## src/rtl/aqfp_bist_pkg.sv

```systemverilog
// Shared definitions for the AQFP benchmark BIST harness: FSM states,
// polynomial tap masks and default seeds.
package aqfp_bist_pkg;

    typedef enum logic [1:0] {
        ST_IDLE  = 2'd0,
        ST_RUN   = 2'd1,
        ST_DRAIN = 2'd2,
        ST_DONE  = 2'd3
    } bist_state_t;

    // x^26+x^6+x^2+x+1 -> feedback from bits 25,5,1,0
    localparam logic [25:0] LFSR26_TAPS = 26'h2000023;
    // feedback from bits 15,13,12,10
    localparam logic [15:0] MISR16_TAPS = 16'hB400;

    localparam logic [25:0] LFSR26_SEED = 26'h0000001;
    localparam logic [15:0] MISR16_SEED = 16'h0000;

    // Largest legal pattern count: one less than the LFSR period.
    localparam int unsigned LFSR26_MAX_PATTERNS = 32'd67108862;

endpackage

```

## src/rtl/aqfp_misr.sv

```systemverilog
// Multiple-input signature register: shift with tap-mask feedback, then XOR in
// the zero-extended response word. Reusable by other benchmark harnesses.
module aqfp_misr
    import aqfp_bist_pkg::*;
#(
    parameter int unsigned      SIG_W = 16,
    parameter int unsigned      DIN_W = 10,
    parameter logic [SIG_W-1:0] TAPS  = MISR16_TAPS,
    parameter logic [SIG_W-1:0] SEED  = MISR16_SEED
) (
    input  logic             clk,
    input  logic             rst_n,
    input  logic             clear,
    input  logic             en,
    input  logic [DIN_W-1:0] din,
    output logic [SIG_W-1:0] sig,
    output logic [SIG_W-1:0] sig_next
);

    logic [SIG_W-1:0] din_ext;
    logic             fb;

    assign din_ext = SIG_W'(din);
    assign fb      = ^(sig & TAPS);

    always_comb begin
        sig_next = sig;
        if (clear) begin
            sig_next = SEED;
        end else if (en) begin
            sig_next = {sig[SIG_W-2:0], fb} ^ din_ext;
        end
    end

    always_ff @(posedge clk or negedge rst_n) begin
        if (!rst_n) begin
            sig <= SEED;
        end else begin
            sig <= sig_next;
        end
    end

endmodule

```

## src/rtl/aqfp_bist_ctrl.sv

```systemverilog
// Stimulus/response BIST controller for combinational or clock-balanced AQFP
// netlists: LFSR patterns out, latency-aligned MISR compaction of responses in.
module aqfp_bist_ctrl
    import aqfp_bist_pkg::*;
#(
    parameter int unsigned      IN_W         = 26,
    parameter int unsigned      OUT_W        = 10,
    parameter int unsigned      SIG_W        = 16,
    parameter int unsigned      NUM_PATTERNS = 1024,
    parameter int unsigned      DUT_LATENCY  = 0,
    parameter logic [IN_W-1:0]  LFSR_SEED    = LFSR26_SEED,
    parameter logic [SIG_W-1:0] MISR_SEED    = MISR16_SEED
) (
    input  logic             clk,
    input  logic             rst_n,
    input  logic             start,
    input  logic             abort,
    output logic [IN_W-1:0]  pattern_o,
    output logic             pattern_valid_o,
    input  logic [OUT_W-1:0] response_i,
    input  logic [SIG_W-1:0] golden_i,
    output logic             busy,
    output logic             done,
    output logic             pass,
    output logic [SIG_W-1:0] signature_o
);

    localparam int unsigned CNT_W      = $clog2(NUM_PATTERNS + 1);
    localparam int unsigned DRN_W      = (DUT_LATENCY > 1) ? $clog2(DUT_LATENCY) : 1;
    localparam int unsigned DRAIN_LAST = (DUT_LATENCY > 0) ? DUT_LATENCY - 1 : 0;
    localparam logic [IN_W-1:0] LFSR_TAPS = IN_W'(LFSR26_TAPS);

    if (NUM_PATTERNS < 1 || NUM_PATTERNS > LFSR26_MAX_PATTERNS) begin : g_bad_patterns
        $error("aqfp_bist_ctrl: NUM_PATTERNS out of range");
    end
    if (OUT_W > SIG_W) begin : g_bad_out_w
        $error("aqfp_bist_ctrl: OUT_W must not exceed SIG_W");
    end

    bist_state_t      state, state_next;
    logic [IN_W-1:0]  lfsr;
    logic [CNT_W-1:0] pat_cnt;
    logic [DRN_W-1:0] drn_cnt;
    logic             load;
    logic             flush;
    logic             last_pat;
    logic             drain_last;
    logic             cap_en;
    logic [SIG_W-1:0] sig_next;

    assign last_pat   = (pat_cnt == CNT_W'(NUM_PATTERNS - 1));
    assign drain_last = (drn_cnt == DRN_W'(DRAIN_LAST));
    assign flush      = load | abort;

    always_comb begin
        state_next = state;
        load       = 1'b0;
        unique case (state)
            ST_IDLE, ST_DONE: begin
                if (start) begin
                    state_next = ST_RUN;
                    load       = 1'b1;
                end
            end
            ST_RUN: begin
                if (last_pat) begin
                    state_next = (DUT_LATENCY > 0) ? ST_DRAIN : ST_DONE;
                end
            end
            ST_DRAIN: begin
                if (drain_last) begin
                    state_next = ST_DONE;
                end
            end
            default: state_next = ST_IDLE;
        endcase
        if (abort) begin
            state_next = ST_IDLE;
            load       = 1'b0;
        end
    end

    // The final RUN edge does not advance the LFSR, so DRAIN keeps showing the last vector.
    always_ff @(posedge clk or negedge rst_n) begin
        if (!rst_n) begin
            state   <= ST_IDLE;
            lfsr    <= LFSR_SEED;
            pat_cnt <= '0;
            drn_cnt <= '0;
            pass    <= 1'b0;
        end else begin
            state <= state_next;
            pass  <= (state_next == ST_DONE) && (sig_next == golden_i);
            if (load) begin
                lfsr    <= LFSR_SEED;
                pat_cnt <= '0;
            end else if (state == ST_RUN) begin
                pat_cnt <= pat_cnt + CNT_W'(1);
                if (!last_pat) begin
                    lfsr <= {lfsr[IN_W-2:0], ^(lfsr & LFSR_TAPS)};
                end
            end
            if (state == ST_DRAIN) begin
                drn_cnt <= drn_cnt + DRN_W'(1);
            end else begin
                drn_cnt <= '0;
            end
        end
    end

    if (DUT_LATENCY == 0) begin : g_no_delay
        assign cap_en = pattern_valid_o;
    end else begin : g_delay
        logic [DUT_LATENCY-1:0] dly;

        always_ff @(posedge clk or negedge rst_n) begin
            if (!rst_n) begin
                dly <= '0;
            end else if (flush) begin
                dly <= '0;
            end else begin
                dly <= (dly << 1) | DUT_LATENCY'(pattern_valid_o);
            end
        end

        assign cap_en = dly[DUT_LATENCY-1];
    end

    aqfp_misr #(
        .SIG_W (SIG_W),
        .DIN_W (OUT_W),
        .TAPS  (SIG_W'(MISR16_TAPS)),
        .SEED  (MISR_SEED)
    ) u_misr (
        .clk      (clk),
        .rst_n    (rst_n),
        .clear    (load),
        .en       (cap_en),
        .din      (response_i),
        .sig      (signature_o),
        .sig_next (sig_next)
    );

    assign pattern_o       = lfsr;
    assign pattern_valid_o = (state == ST_RUN);
    assign busy            = (state == ST_RUN) || (state == ST_DRAIN);
    assign done            = (state == ST_DONE);

endmodule

```

## config.mk

```make
export PLATFORM = asap7
export DESIGN_NAME = aqfp_bist_ctrl
export DESIGN_NICKNAME = d
export VERILOG_FILES = /design/src/rtl/aqfp_bist_pkg.sv /design/src/rtl/aqfp_misr.sv /design/src/rtl/aqfp_bist_ctrl.sv
export SDC_FILE = /design/constraint.sdc
export NUM_CORES = 1
export LEC_CHECK = 0
export ABC_CLOCK_PERIOD_IN_PS = 250
export BUFFER_PORTS_ARGS = -buffer_cell BUFx2_ASAP7_75t_R
export CAP_MARGIN = 20
export CORE_MARGIN = 1
export CORE_UTILIZATION = 51
export CORNER = BC
export CTS_CLUSTER_SIZE = 30
export DETAILED_ROUTE_END_ITERATION = 16
export GPL_TIMING_DRIVEN = 0
export PLACE_DENSITY_LB_ADDON = 0.25
export RECOVER_POWER = 25
export SLEW_MARGIN = 10
export SYNTH_ARGS = -nofsm -noshare
export SYNTH_HDL_FRONTEND = slang
export SYNTH_SLANG_ARGS = --single-unit
```

## constraint.sdc

```tcl
# times in ps, capacitances in fF
create_clock -name clk -period 250 [get_ports clk]
set_input_delay 25 -clock clk [delete_from_list [all_inputs] [get_ports clk]]
set_output_delay 25 -clock clk [all_outputs]
set_load 1 [all_outputs]
```

==> metrics, run 1 <==
Max Used Layer=M5; Final Critical Period=246 ps; Starting Density=0.517; final worst path period share=0.983; YS warnings=1; root buf cell=BUFx2; fraction of layout instances using a drive strength above 1=0.416; hold path depth=3; critical path fanouts, max=8; slew margin rel.=0.358; Clock Sinks=57; crit path launch type=flop; Syn Std Cell Area=49.1 um^2; VDD IR max=5370 uV; crit path DAT=278 ps; Sw Ratio=0.332; Psw=0.000387 W; Synth Area per Inst=0.143 um^2; H-tree lvl count=3; largest net degree at the start of global routing=58; Fillers=515; ant diodes=0; nets=518; hold-critical path endpoint=state[1]$_DFF_PN0_; drt first pass iters=3; M2 Wirelength=372 um; FF-to-FF setup slack=4 ps; register bit total from synthesis=57; Clock Pin Slew Worst Setup and Hold Paths=23 ps; number of nets with antenna violations after routing=0; Num CTS Buffers=9; RSZ-0062 raised after global routing=yes; Leak Pwr=30.1 nW; total gr overflow=0; cell taking the most area after synthesis=DFFASRHQNx1; TritonCTS clock tree=done; Async S/R FF share, synth=1.00; M3 WL post-DR=490 um; initial drt markers=76; Core ar.=95.0 um^2; total wire length=996 um; first-pass GRT wire length=1600 um; Port Buffers=74; min-delay src=start; post-synthesis sequential area ratio=0.440; count of non-filler cells in the finished layout=565; Max Transition Viols Final=0; Post-Syn Instances=344; clock network power share=0.249; maxcap violations=0; Die H=11.8 um; top-count cell post-synth=INVx1; RD Place Congestion=0.562; Worst setup EP type=flop; Area contributors post-synth=DFFASRHQNx1 (44%), OA211x2 (7.8%), XNOR2x2 (6.2%); io pins=76; Worst Tran Pin Value=205 ps; WP data required=282 ps; CTS Buffer Depth=2; final setup fails=0; Die Wd=11.8 um; Cell variety after synth=31; final hold vios=0; DP HPWL=750 um; status=finished, final reports clean; clock skew=3.64 ps; DP Cell Count=546; commonest cells in the netlist=INVx1 (59), DFFASRHQNx1 (57), OA211x2 (33); Max Fclk=4.07 GHz; # DRC=0; vias in the first global route=3453; worst min-delay path class=primary input to flop; vias per cell=6.47; Logic pwr share=0.395; Area Overhead vs Synth=24.6%; DR WL/cell=1.76 um; clock latency on the worst-skew pair=45 ps; Rows=36; FF-to-FF End=pass$_DFF_PN0_; P_int=0.000777 W; GRT Overall Usage=0.0897; Routed M4 length=83 um; P per Cell Area=19000 nW/um^2; Main synth FF type=DFFASRHQNx1; total chip power=0.00116 W; Reg2Reg Depth=8; die area=140 um^2; Sequential Power Share=0.356; Via Count=3653; r2r startpoint=state[0]$_DFF_PN0_; crit path kind=flop to flop; post-synth top area share=0.440
-- cells by family (layout without fill, tap and decap cells) --
logic type / after synthesis / in the layout / synth area share
other: 1 / 57 / 0.000890
and+or+nand+nor: 88 / 88 / 0.170
AOI/OAI and AO/OA: 80 / 80 / 0.188
xor gates and xnor gates: 31 / 31 / 0.101
buffers and inverters: 87 / 180 / 0.0997
DFF: 57 / 57 / 0.440
-- worst max path at each step --
stage                                start                   endpoint  slack [ps]  cells past startpoint
floorplan           pat_cnt[1]$_DFFE_PN0P_  pattern_o[20]$_DFFE_PN0P_           3                      6
global placement    pat_cnt[1]$_DFFE_PN0P_  pattern_o[16]$_DFFE_PN0P_         -10                      6
detailed placement  pat_cnt[1]$_DFFE_PN0P_  pattern_o[14]$_DFFE_PN0P_         -12                      6
CTS                     state[0]$_DFF_PN0_             pass$_DFF_PN0_         0.2                      8
global route            state[0]$_DFF_PN0_             pass$_DFF_PN0_          -2                      8
finish                  state[0]$_DFF_PN0_             pass$_DFF_PN0_           4                      8
-- critical path, cell delays in order, from the launching register on --
cell	delay [ps]
DFFASRHQNx1	42
BUFx3	20
XOR2x2	25
OR3x2	32
OA211x2	31
BUFx2	15
XNOR2x2	20
AND4x1	24
AND4x1	22
-- final cells by class --
class	instances	area, um^2	area share
Buffer	26	2.26	0.0369
Clock buffer	14	1.60	0.0262
Clock inverter	2	0.190	0.00310
Inverter	61	2.74	0.0448
Multi-Input combinational cell	199	22.6	0.369
Sequential cell	57	21.6	0.353
Tap cell	72	2.10	0.0343
Tie cell	57	2.49	0.0407
Timing Repair Buffer	77	5.64	0.0922
-- power by group through the flow --
| stage | Sequential, W | Clock (W) | Combinational [W] |
|---|---|---|---|
| after floorplan | 0.000418 | 0 | 0.000342 |
| after global placement | 0.000424 | 0 | 0.000447 |
| after detailed placement | 0.000426 | 0 | 0.000450 |
| after CTS | 0.000414 | 0.000291 | 0.000461 |
| after global routing | 0.000418 | 0.000302 | 0.000481 |
| final | 0.000414 | 0.000290 | 0.000460 |
-- metal layers --
metal  GRT usage  up-vias
M7             0        -
M6             0        0
M5        0.0364        0
M4        0.0221       57
M3         0.176      229
M2         0.209     1997
M1             -     1370
-- state kept, by name, summed over array words and instances (netlist names) --
register	cells
drn_cnt	1
pat_cnt	11
pattern_o	26
u_misr.sig	16
state	2
pass	1
-- per-stage QoR --
step | area, um^2 | setup slack (ps) | setup TNS (ps) | utilization | hold slack, ps
finish | 61.2 | 4.16 | 0 | 0.644 | 2.97
global route | 61.2 | -1.81 | -1.81 | 0.644 | 1.12
CTS | 61.1 | 0.195 | 0 | 0.643 | 0.616
detailed placement | 59.1 | -11.8 | -247 | 0.622 | 45.4
global placement | 59.1 | -10.3 | -218 | 0.622 | 44.7
floorplan | 51.6 | 3.02 | 0 | - | -0.792
-- cell usage in the layout, fill, tap and decap left out, drive strengths merged, types with 6 or more instances in the layout --
cell	synthesis	final
BUF	26	117
INV	61	63
DFFASRHQN	57	57
TIEHI	1	57
OA211	33	33
NAND2	29	29
AO21	21	21
XNOR2	19	19
OR3	16	16
XOR2	12	12
AND4	9	9
AND3	8	8
NOR2	7	7
OAI21	7	7
OA21	6	6
OR4	6	6
-- what timing repair did --
item / 4_1_cts / 5_1_grt
pin swaps: 1 / 1
setup endpoints to repair: 27 / 21
resized for setup: 5 / 3
setup buffers: 2 / 0
hold buffers: 0 / 1
endpoints found under the hold margin: 0 / 1
Power figures use the tool's default switching activity.
==> run 2: changes to the inputs <==
Settings changed: ABC_AREA set to 1.
==> run 2 against run 1 <==
  * Setup slack improved by 1.7 ps
  * Clock-buffer cell count decreased by 1
  * Critical path depth increased by 2
  * Die area increased by 7.7%
  * Global-route usage decreased by 0.23 points
  * First-iteration DRC count decreased by 41%
  * Via count increased by 5.0%
  * Sequential cell count unchanged
  * Clock power decreased by 11%
  * Power decreased by 4.0%
  * Combinational power decreased by 1%
==> metrics, run 2 <==
clock skew=3.81 ps (was 3.64 ps); worst min-delay path class=primary input to asynchronous set/reset pin (was primary input to flop); Max Fclk=4.10 GHz (was 4.07 GHz); post-synth top area share=0.402 (was 0.440); DP Cell Count=606 (was 546); Num CTS Buffers=9 (unchanged); # DRC=0 (unchanged); Clock Pin Slew Worst Setup and Hold Paths=24 ps (was 23 ps); multi-input logic area=26.8 um^2 (was 22.6 um^2); Final Critical Period=244 ps (was 246 ps); TritonCTS clock tree=done (unchanged); Async S/R FF share, synth=1.00 (unchanged); most frequent cells in the layout=BUFx2 (89), INVx1 (75), NOR2x1 (65), DFFASRHQNx1 (57), TIEHIx1 (57) (was BUFx2 (102), INVx1 (58), DFFASRHQNx1 (57), TIEHIx1 (57), OA211x2 (33)); die area=150 um^2 (was 140 um^2); drt first pass iters=4 (was 3); number of nets with antenna violations after routing=0 (unchanged); total chip power=0.00112 W (was 0.00116 W); nets=580 (was 518); Syn Std Cell Area=53.7 um^2 (was 49.1 um^2); vias per cell=6.10 (was 6.47); io pins=76 (unchanged); Area Overhead vs Synth=22.9% (was 24.6%); vias in the first global route=3800 (was 3453); maxcap violations=0 (unchanged); commonest non-fill, non-tap cell in the layout=BUFx2 (unchanged); GRT Overall Usage=0.0874 (was 0.0897); Via Count=3834 (was 3653); final worst slack=5.88 ps (was 4.16 ps); final setup fails=0 (unchanged); Area after DPL=63.8 um^2 (was 59.1 um^2); RSZ-0062 raised after global routing=yes (unchanged); Routed M4 length=96 um (was 83 um); Worst setup EP type=flop (unchanged); Worst Tran Pin Value=208 ps (was 205 ps); M3 Usage GRT=0.182 (was 0.176); DP Worst Slack=0.795 ps (was -11.8 ps); Rows=37 (was 36); ant diodes=0 (unchanged); Starting Density=0.527 (was 0.517); crit path kind=flop to flop (unchanged); M3 WL post-DR=520 um (was 490 um); M4 usage=0.0342 (was 0.0221); Area contributors post-synth=DFFASRHQNx1 (40%), NOR2x1 (11%), OAI21x1 (10%) (was DFFASRHQNx1 (44%), OA211x2 (7.8%), XNOR2x2 (6.2%)); VDD IR max=5750 uV (was 5370 uV); Synth Area per Inst=0.134 um^2 (was 0.143 um^2); final instance area=66.0 um^2 (was 61.2 um^2); Fillers=595 (was 515); total wire length=1040 um (was 996 um); initial drt markers=45 (was 76); slew margin rel.=0.350 (was 0.358); H-tree lvl count=3 (unchanged); Core ar.=102 um^2 (was 95.0 um^2); P per Cell Area=16900 nW/um^2 (was 19000 nW/um^2); YS warnings=1 (unchanged); sequential cell area=21.6 um^2 (unchanged); WP data required=282 ps (about the same); worst hold slack=5.97 ps (was 2.97 ps); top-count cell post-synth=INVx1 (unchanged); critical path fanouts, max=10 (was 8); root buf cell=BUFx2 (unchanged); crit path DAT=276 ps (was 278 ps); commonest cells in the netlist=INVx1 (75), NOR2x1 (65), DFFASRHQNx1 (57) (was INVx1 (59), DFFASRHQNx1 (57), OA211x2 (33)); status=finished, final reports clean (unchanged); final worst path period share=0.976 (was 0.983); Leak Pwr=32.2 nW (was 30.1 nW); count of non-filler cells in the finished layout=629 (was 565); Post-Syn Instances=401 (was 344); CTS Buffer Depth=2 (unchanged); M2 usage in global routing=0.183 (was 0.209); Die Wd=12.3 um (was 11.8 um); DP HPWL=803 um (was 750 um); clock latency on the worst-skew pair=46 ps (was 45 ps); M2 Wirelength=383 um (was 372 um); Largest register FFs=26 (unchanged); total gr overflow=0 (unchanged); largest net degree at the start of global routing=58 (unchanged); GR peak layer=M2 (unchanged); crit path launch type=flop (unchanged); final hold vios=0 (unchanged); Die H=12.3 um (was 11.8 um); Port Buffers=75 (was 74); DR WL/cell=1.65 um (was 1.76 um); Cell variety after synth=30 (was 31); Max Transition Viols Final=0 (unchanged); fraction of layout instances using a drive strength above 1=0.297 (was 0.416); cell taking the most area after synthesis=DFFASRHQNx1 (unchanged); register bit total from synthesis=57 (unchanged); Clock Sinks=57 (unchanged); Reg2Reg Depth=10 (was 8); Main synth FF type=DFFASRHQNx1 (unchanged); first-pass GRT wire length=1700 um (was 1600 um); post-synthesis sequential area ratio=0.402 (was 0.440); RD Place Congestion=0.546 (was 0.562)
## run 2: cell types whose count changed in the layout (fill, tap and decap cells not counted), sizes merged, moves of 9 or more
cell   previous run  this run
OA211            33         1
OA21              6        18
NOR2              7        69
NAND2            29        40
OAI21             7        48
OR3              16         3
AND4              9         0
INV              63        80
## run 2: area by class of cell
class	count	share of cell area
Multi-Input combinational cell	250	0.407
Sequential cell	57	0.328
Timing Repair Buffer	82	0.0919
Inverter	77	0.0519
Tie cell	57	0.0378
Tap cell	74	0.0327
Buffer	16	0.0276
Clock buffer	13	0.0199
Clock inverter	3	0.00398
## run 2: worst max-delay path, stage by stage, from the launching register on
cell	delay (ps)
DFFASRHQNx1	51
NOR2x1	16
AND2x2	21
NAND2x1	16
NOR2x1	13
AND2x2	20
NAND3x1	16
AND2x4	18
BUFx6f	17
BUFx4f	21
OA21x2	18
## run 2: routing by layer
metal	vias up	share of wire
M1	1482	-
M2	2096	0.37
M3	209	0.50
M4	47	0.092
M5	0	0.037
M6	0	0
M7	-	0
## run 2: power by group
| part | switching, W | internal [W] |
|---|---|---|
| combinational | 0.000233 | 0.000222 |
| sequential | 0.0000618 | 0.000342 |
| clock | 0.000136 | 0.000123 |
| total | 0.000431 | 0.000687 |
## run 2: kinds of logic (layout without fill, tap and decap cells)
group / Yosys count / count (layout) / synth area share
simple gates: 139 / 139 / 0.254
buf+inv: 93 / 191 / 0.0972
compound gates: 92 / 92 / 0.189
flops: 57 / 57 / 0.402
xor+xnor: 19 / 19 / 0.0567
other cells: 1 / 57 / 0.000815
## run 2: path summary, 6_finish.rpt
path                                           startpoint                   endpoint  slack (ps)
worst min-delay path                                rst_n   u_misr.sig[12]$_DFF_PN0_           6
worst max-delay path               pat_cnt[1]$_DFFE_PN0P_  pattern_o[20]$_DFFE_PN0P_           6
worst max register to register     pat_cnt[1]$_DFFE_PN0P_  pattern_o[20]$_DFFE_PN0P_           6
worst min register to register  pattern_o[21]$_DFFE_PN0P_  pattern_o[21]$_DFFE_PN0P_          43
max in group asynchronous                           rst_n   pattern_o[0]$_DFFE_PN1P_         161
min in group clk                                    abort         state[1]$_DFF_PN0_          11
## run 2: what timing repair did
action / CTS / global route
pin swaps: 1 / 1
setup buffers: 2 / 4
resized for setup: 0 / 1
hold buffers: 1 / 0
setup endpoints to repair: 11 / 17
endpoints found under the hold margin: 1 / 0
## run 2: per-stage QoR
step                 util  TNS, ps
CTS                 0.643        0
global route        0.647   -0.182
detailed placement  0.625        0
global placement    0.625        0
floorplan               -        0
finish              0.647        0
==> run 3: changes to the inputs <==
Settings changed: SYNTH_HIERARCHICAL set to 1, SYNTH_MINIMUM_KEEP_SIZE set to 0.
==> run 3 against run 2 <==
  * Synthesized cell count shrank 13%
  * Setup slack worse by 3.4 ps
  * Final area decreased by 2.9%
  * Clock skew is 0.077 ps higher
  * Critical path type unchanged
  * Largest power group unchanged
==> metrics, run 3 <==
YS warnings=33 (was 1); CP most frequent cell=NOR2x1; GRT Overall Usage=0.0796 (was 0.0874); WP data required=290 ps (was 282 ps); Leak Pwr=35.0 nW (was 32.2 nW); total gr overflow=0 (unchanged); Clock Pin Slew Worst Setup and Hold Paths=24 ps (about the same); Routed M4 length=81 um (was 96 um); Worst setup EP type=flop (unchanged); H-tree lvl count=3 (unchanged); Final Critical Period=248 ps (was 244 ps); Die Wd=12.0 um (was 12.3 um); root buf cell=BUFx2 (unchanged); count of non-filler cells in the finished layout=578 (was 629); RSZ-0062 raised after global routing=yes (unchanged); Psw=0.000399 W (was 0.000431 W); post-synthesis sequential area ratio=0.424 (was 0.402); Main synth FF type=DFFASRHQNx1 (unchanged); Async S/R FF share, synth=1.00 (unchanged); io pins=76 (unchanged); Fillers=499 (was 595); Largest register FFs=26 (unchanged); Rows=36 (was 37); vias in the first global route=3353 (was 3800); vias per cell=5.78 (was 6.10); Max Fclk=4.04 GHz (was 4.10 GHz); largest net degree at the start of global routing=58 (unchanged); Area contributors post-synth=DFFASRHQNx1 (42%), NAND2x1 (7.7%), OAI21x1 (7.5%) (was DFFASRHQNx1 (40%), NOR2x1 (11%), OAI21x1 (10%)); Sequential Power Share=0.313 (was 0.361); final worst path period share=0.990 (was 0.976); Sw Ratio=0.356 (was 0.386); crit path kind=flop to flop (unchanged); DP HPWL=675 um (was 803 um); Die H=12.0 um (was 12.3 um); CTS Buffer Depth=2 (unchanged); CP max stage cell=DFFASRHQNx1 (unchanged); Port Buffers=75 (unchanged); Worst Path Buf+Inv=5 (was 2); clock network power share=0.271 (was 0.232); CP Cell Sequence=BUFx6f > INVx5 > NOR2x2 > INVx4 > NAND2x2 > NOR2x2 > INVx3 > BUFx3 > OA21x2 > OA21x2 > XOR2x2 > NOR2x1 > NAND3x1 > NOR2x1 > NAND2x1 > NOR2x1 (was NOR2x1 > AND2x2 > NAND2x1 > NOR2x1 > AND2x2 > NAND3x1 > AND2x4 > BUFx6f > BUFx4f > OA21x2); M3 WL post-DR=435 um (was 520 um); drt first pass iters=4 (unchanged); Post-Syn Instances=350 (was 401); # DRC=0 (unchanged); clock latency on the worst-skew pair=45 ps (was 46 ps); crit path DAT=288 ps (was 276 ps); first-pass GRT wire length=1520 um (was 1700 um); Worst Tran Pin Value=204 ps (was 208 ps); Starting Density=0.528 (was 0.527); P per Cell Area=17500 nW/um^2 (was 16900 nW/um^2); multi-input logic area=24.7 um^2 (was 26.8 um^2); VDD IR max=7720 uV (was 5750 uV); Synth Area per Inst=0.146 um^2 (was 0.134 um^2); DP Cell Count=552 (was 606); Max Transition Viols Final=0 (unchanged); post-synth top area share=0.424 (was 0.402); most frequent cells in the layout=BUFx2 (88), INVx1 (58), DFFASRHQNx1 (57), TIEHIx1 (57), NAND2x1 (44) (was BUFx2 (89), INVx1 (75), NOR2x1 (65), DFFASRHQNx1 (57), TIEHIx1 (57)); nets=531 (was 580); Post-Route Utilization=0.663 (was 0.647); slew margin rel.=0.362 (was 0.350); worst min-delay path class=primary input to flop (was primary input to asynchronous set/reset pin); number of nets with antenna violations after routing=0 (unchanged); top-count cell post-synth=INVx1 (unchanged); register bit total from synthesis=57 (unchanged); clock skew=3.89 ps (was 3.81 ps); critical path fanouts, max=5 (was 10); maxcap violations=0 (unchanged); cell taking the most area after synthesis=DFFASRHQNx1 (unchanged); M2 Wirelength=333 um (was 383 um); Syn Std Cell Area=51.0 um^2 (was 53.7 um^2); sequential cell area=21.6 um^2 (unchanged); final setup fails=0 (unchanged); final hold vios=0 (unchanged); TritonCTS clock tree=done (unchanged); die area=144 um^2 (was 150 um^2); Logic pwr share=0.416 (was 0.407); total chip power=0.00112 W (about the same); initial drt markers=72 (was 45); commonest non-fill, non-tap cell in the layout=BUFx2 (unchanged); fraction of layout instances using a drive strength above 1=0.429 (was 0.297); Area Overhead vs Synth=25.6% (was 22.9%); status=finished, final reports clean (unchanged); Core ar.=96.6 um^2 (was 102 um^2); Cell variety after synth=28 (was 30); Via Count=3338 (was 3834); Clock Sinks=57 (unchanged); ant diodes=0 (unchanged); RD Place Congestion=0.522 (was 0.546); P_int=0.000722 W (was 0.000687 W); crit path launch type=flop (unchanged); DR WL/cell=1.54 um (was 1.65 um); Top Family by Delay on Critical Path=simple AND/OR/NAND/NOR gates (unchanged); commonest cells in the netlist=INVx1 (58), DFFASRHQNx1 (57), NAND2x1 (45) (was INVx1 (75), NOR2x1 (65), DFFASRHQNx1 (57)); total wire length=889 um (was 1040 um); Num CTS Buffers=9 (unchanged); slowest stage delay, CP=45 ps (was 51 ps)
run 3: cell count changes after synthesis, sizes merged, moves of 13 or more:
cell,before,now
NOR2,69,21
NAND2,40,70
OA21,18,35
OAI21,48,33
INV,77,64
run 3: path summary, 6_finish.rpt:
path / cells after the start / slack [ps] / to / start
min: 3 / 10 / u_misr/sig[5]$_DFF_PN0_ / response_i[5]
max in group asynchronous: 1 / 161 / pattern_o[0]$_DFFE_PN1P_ / rst_n
max: 16 / 2 / pass$_DFF_PN0_ / state[1]$_DFF_PN0_
max reg2reg: 16 / 2 / pass$_DFF_PN0_ / state[1]$_DFF_PN0_
min reg2reg: 2 / 45 / drn_cnt$_DFF_PN0_ / drn_cnt$_DFF_PN0_
min in group asynchronous: 1 / 10 / u_misr/sig[8]$_DFF_PN0_ / rst_n
run 3: tightest hold or removal path, delay by kind of cell:
kind            cells  cell delay [ps]
compound gates      1               17
xor+xnor            1               17
buf+inv             1               10
run 3: cell families after synthesis:
| group | after synthesis | synth area share |
|---|---|---|
| AO/OA/AOI/OAI | 78 | 0.167 |
| other | 2 | 0.00172 |
| buffers and inverters | 76 | 0.0921 |
| AND/OR/NAND/NOR | 106 | 0.217 |
| XOR/XNOR | 31 | 0.0981 |
| flip-flops | 57 | 0.424 |
run 3: power groups by stage:
stage | combinational [W] | clock, W | sequential (W)
6_report | 0.000467 | 0.000304 | 0.000351
4_1_cts | 0.000468 | 0.000307 | 0.000351
2_1_floorplan | 0.000371 | 0 | 0.000355
3_5_place_dp | 0.000463 | 0 | 0.000359
3_3_place_gp | 0.000459 | 0 | 0.000358
5_1_grt | 0.000489 | 0.000318 | 0.000354
run 3: per-layer routing:
| layer | GRT usage | up-vias | part of all wire |
|---|---|---|---|
| M1 | - | 1304 | - |
| M4 | 0.0272 | 46 | 0.091 |
| M7 | 0 | - | 0 |
| M6 | 0 | 0 | 0 |
| M5 | 0.0311 | 0 | 0.044 |
| M3 | 0.156 | 188 | 0.49 |
| M2 | 0.177 | 1800 | 0.37 |
run 3: what timing repair did:
action | 4_1_cts | 5_1_grt
pin swaps | 1 | 7
setup endpoints to repair | 1 | 1
hold buffers | 1 | 0
gates resized for setup | 2 | 7
setup buffers | 7 | 1
cloned | 0 | 1
hold endpoints to repair | 1 | 0
run 3: layout make-up:
cell class	count	share of cell area
plain buffers	12	0.0280
clock buffers	14	0.0266
clock inverters	2	0.00273
inverters	64	0.0474
multi-input cells	215	0.385
flip-flops and latches	57	0.337
well taps	72	0.0328
tie cells	57	0.0389
repair buffers	85	0.101
run 3: metrics by stage:
stage | setup slack, ps | TNS, ps | instance area [um^2] | hold WS [ps]
after floorplan | -26.0 | -26.0 | 53.5 | -0.792
after global placement | -47.9 | -47.9 | 61.0 | 44.3
after detailed placement | -49.3 | -49.3 | 61.0 | 44.5
after CTS | 1.09 | 0 | 63.7 | 9.15
after global routing | -4.13 | -4.13 | 64.0 | 6.84
final | 2.49 | 0 | 64.0 | 9.90
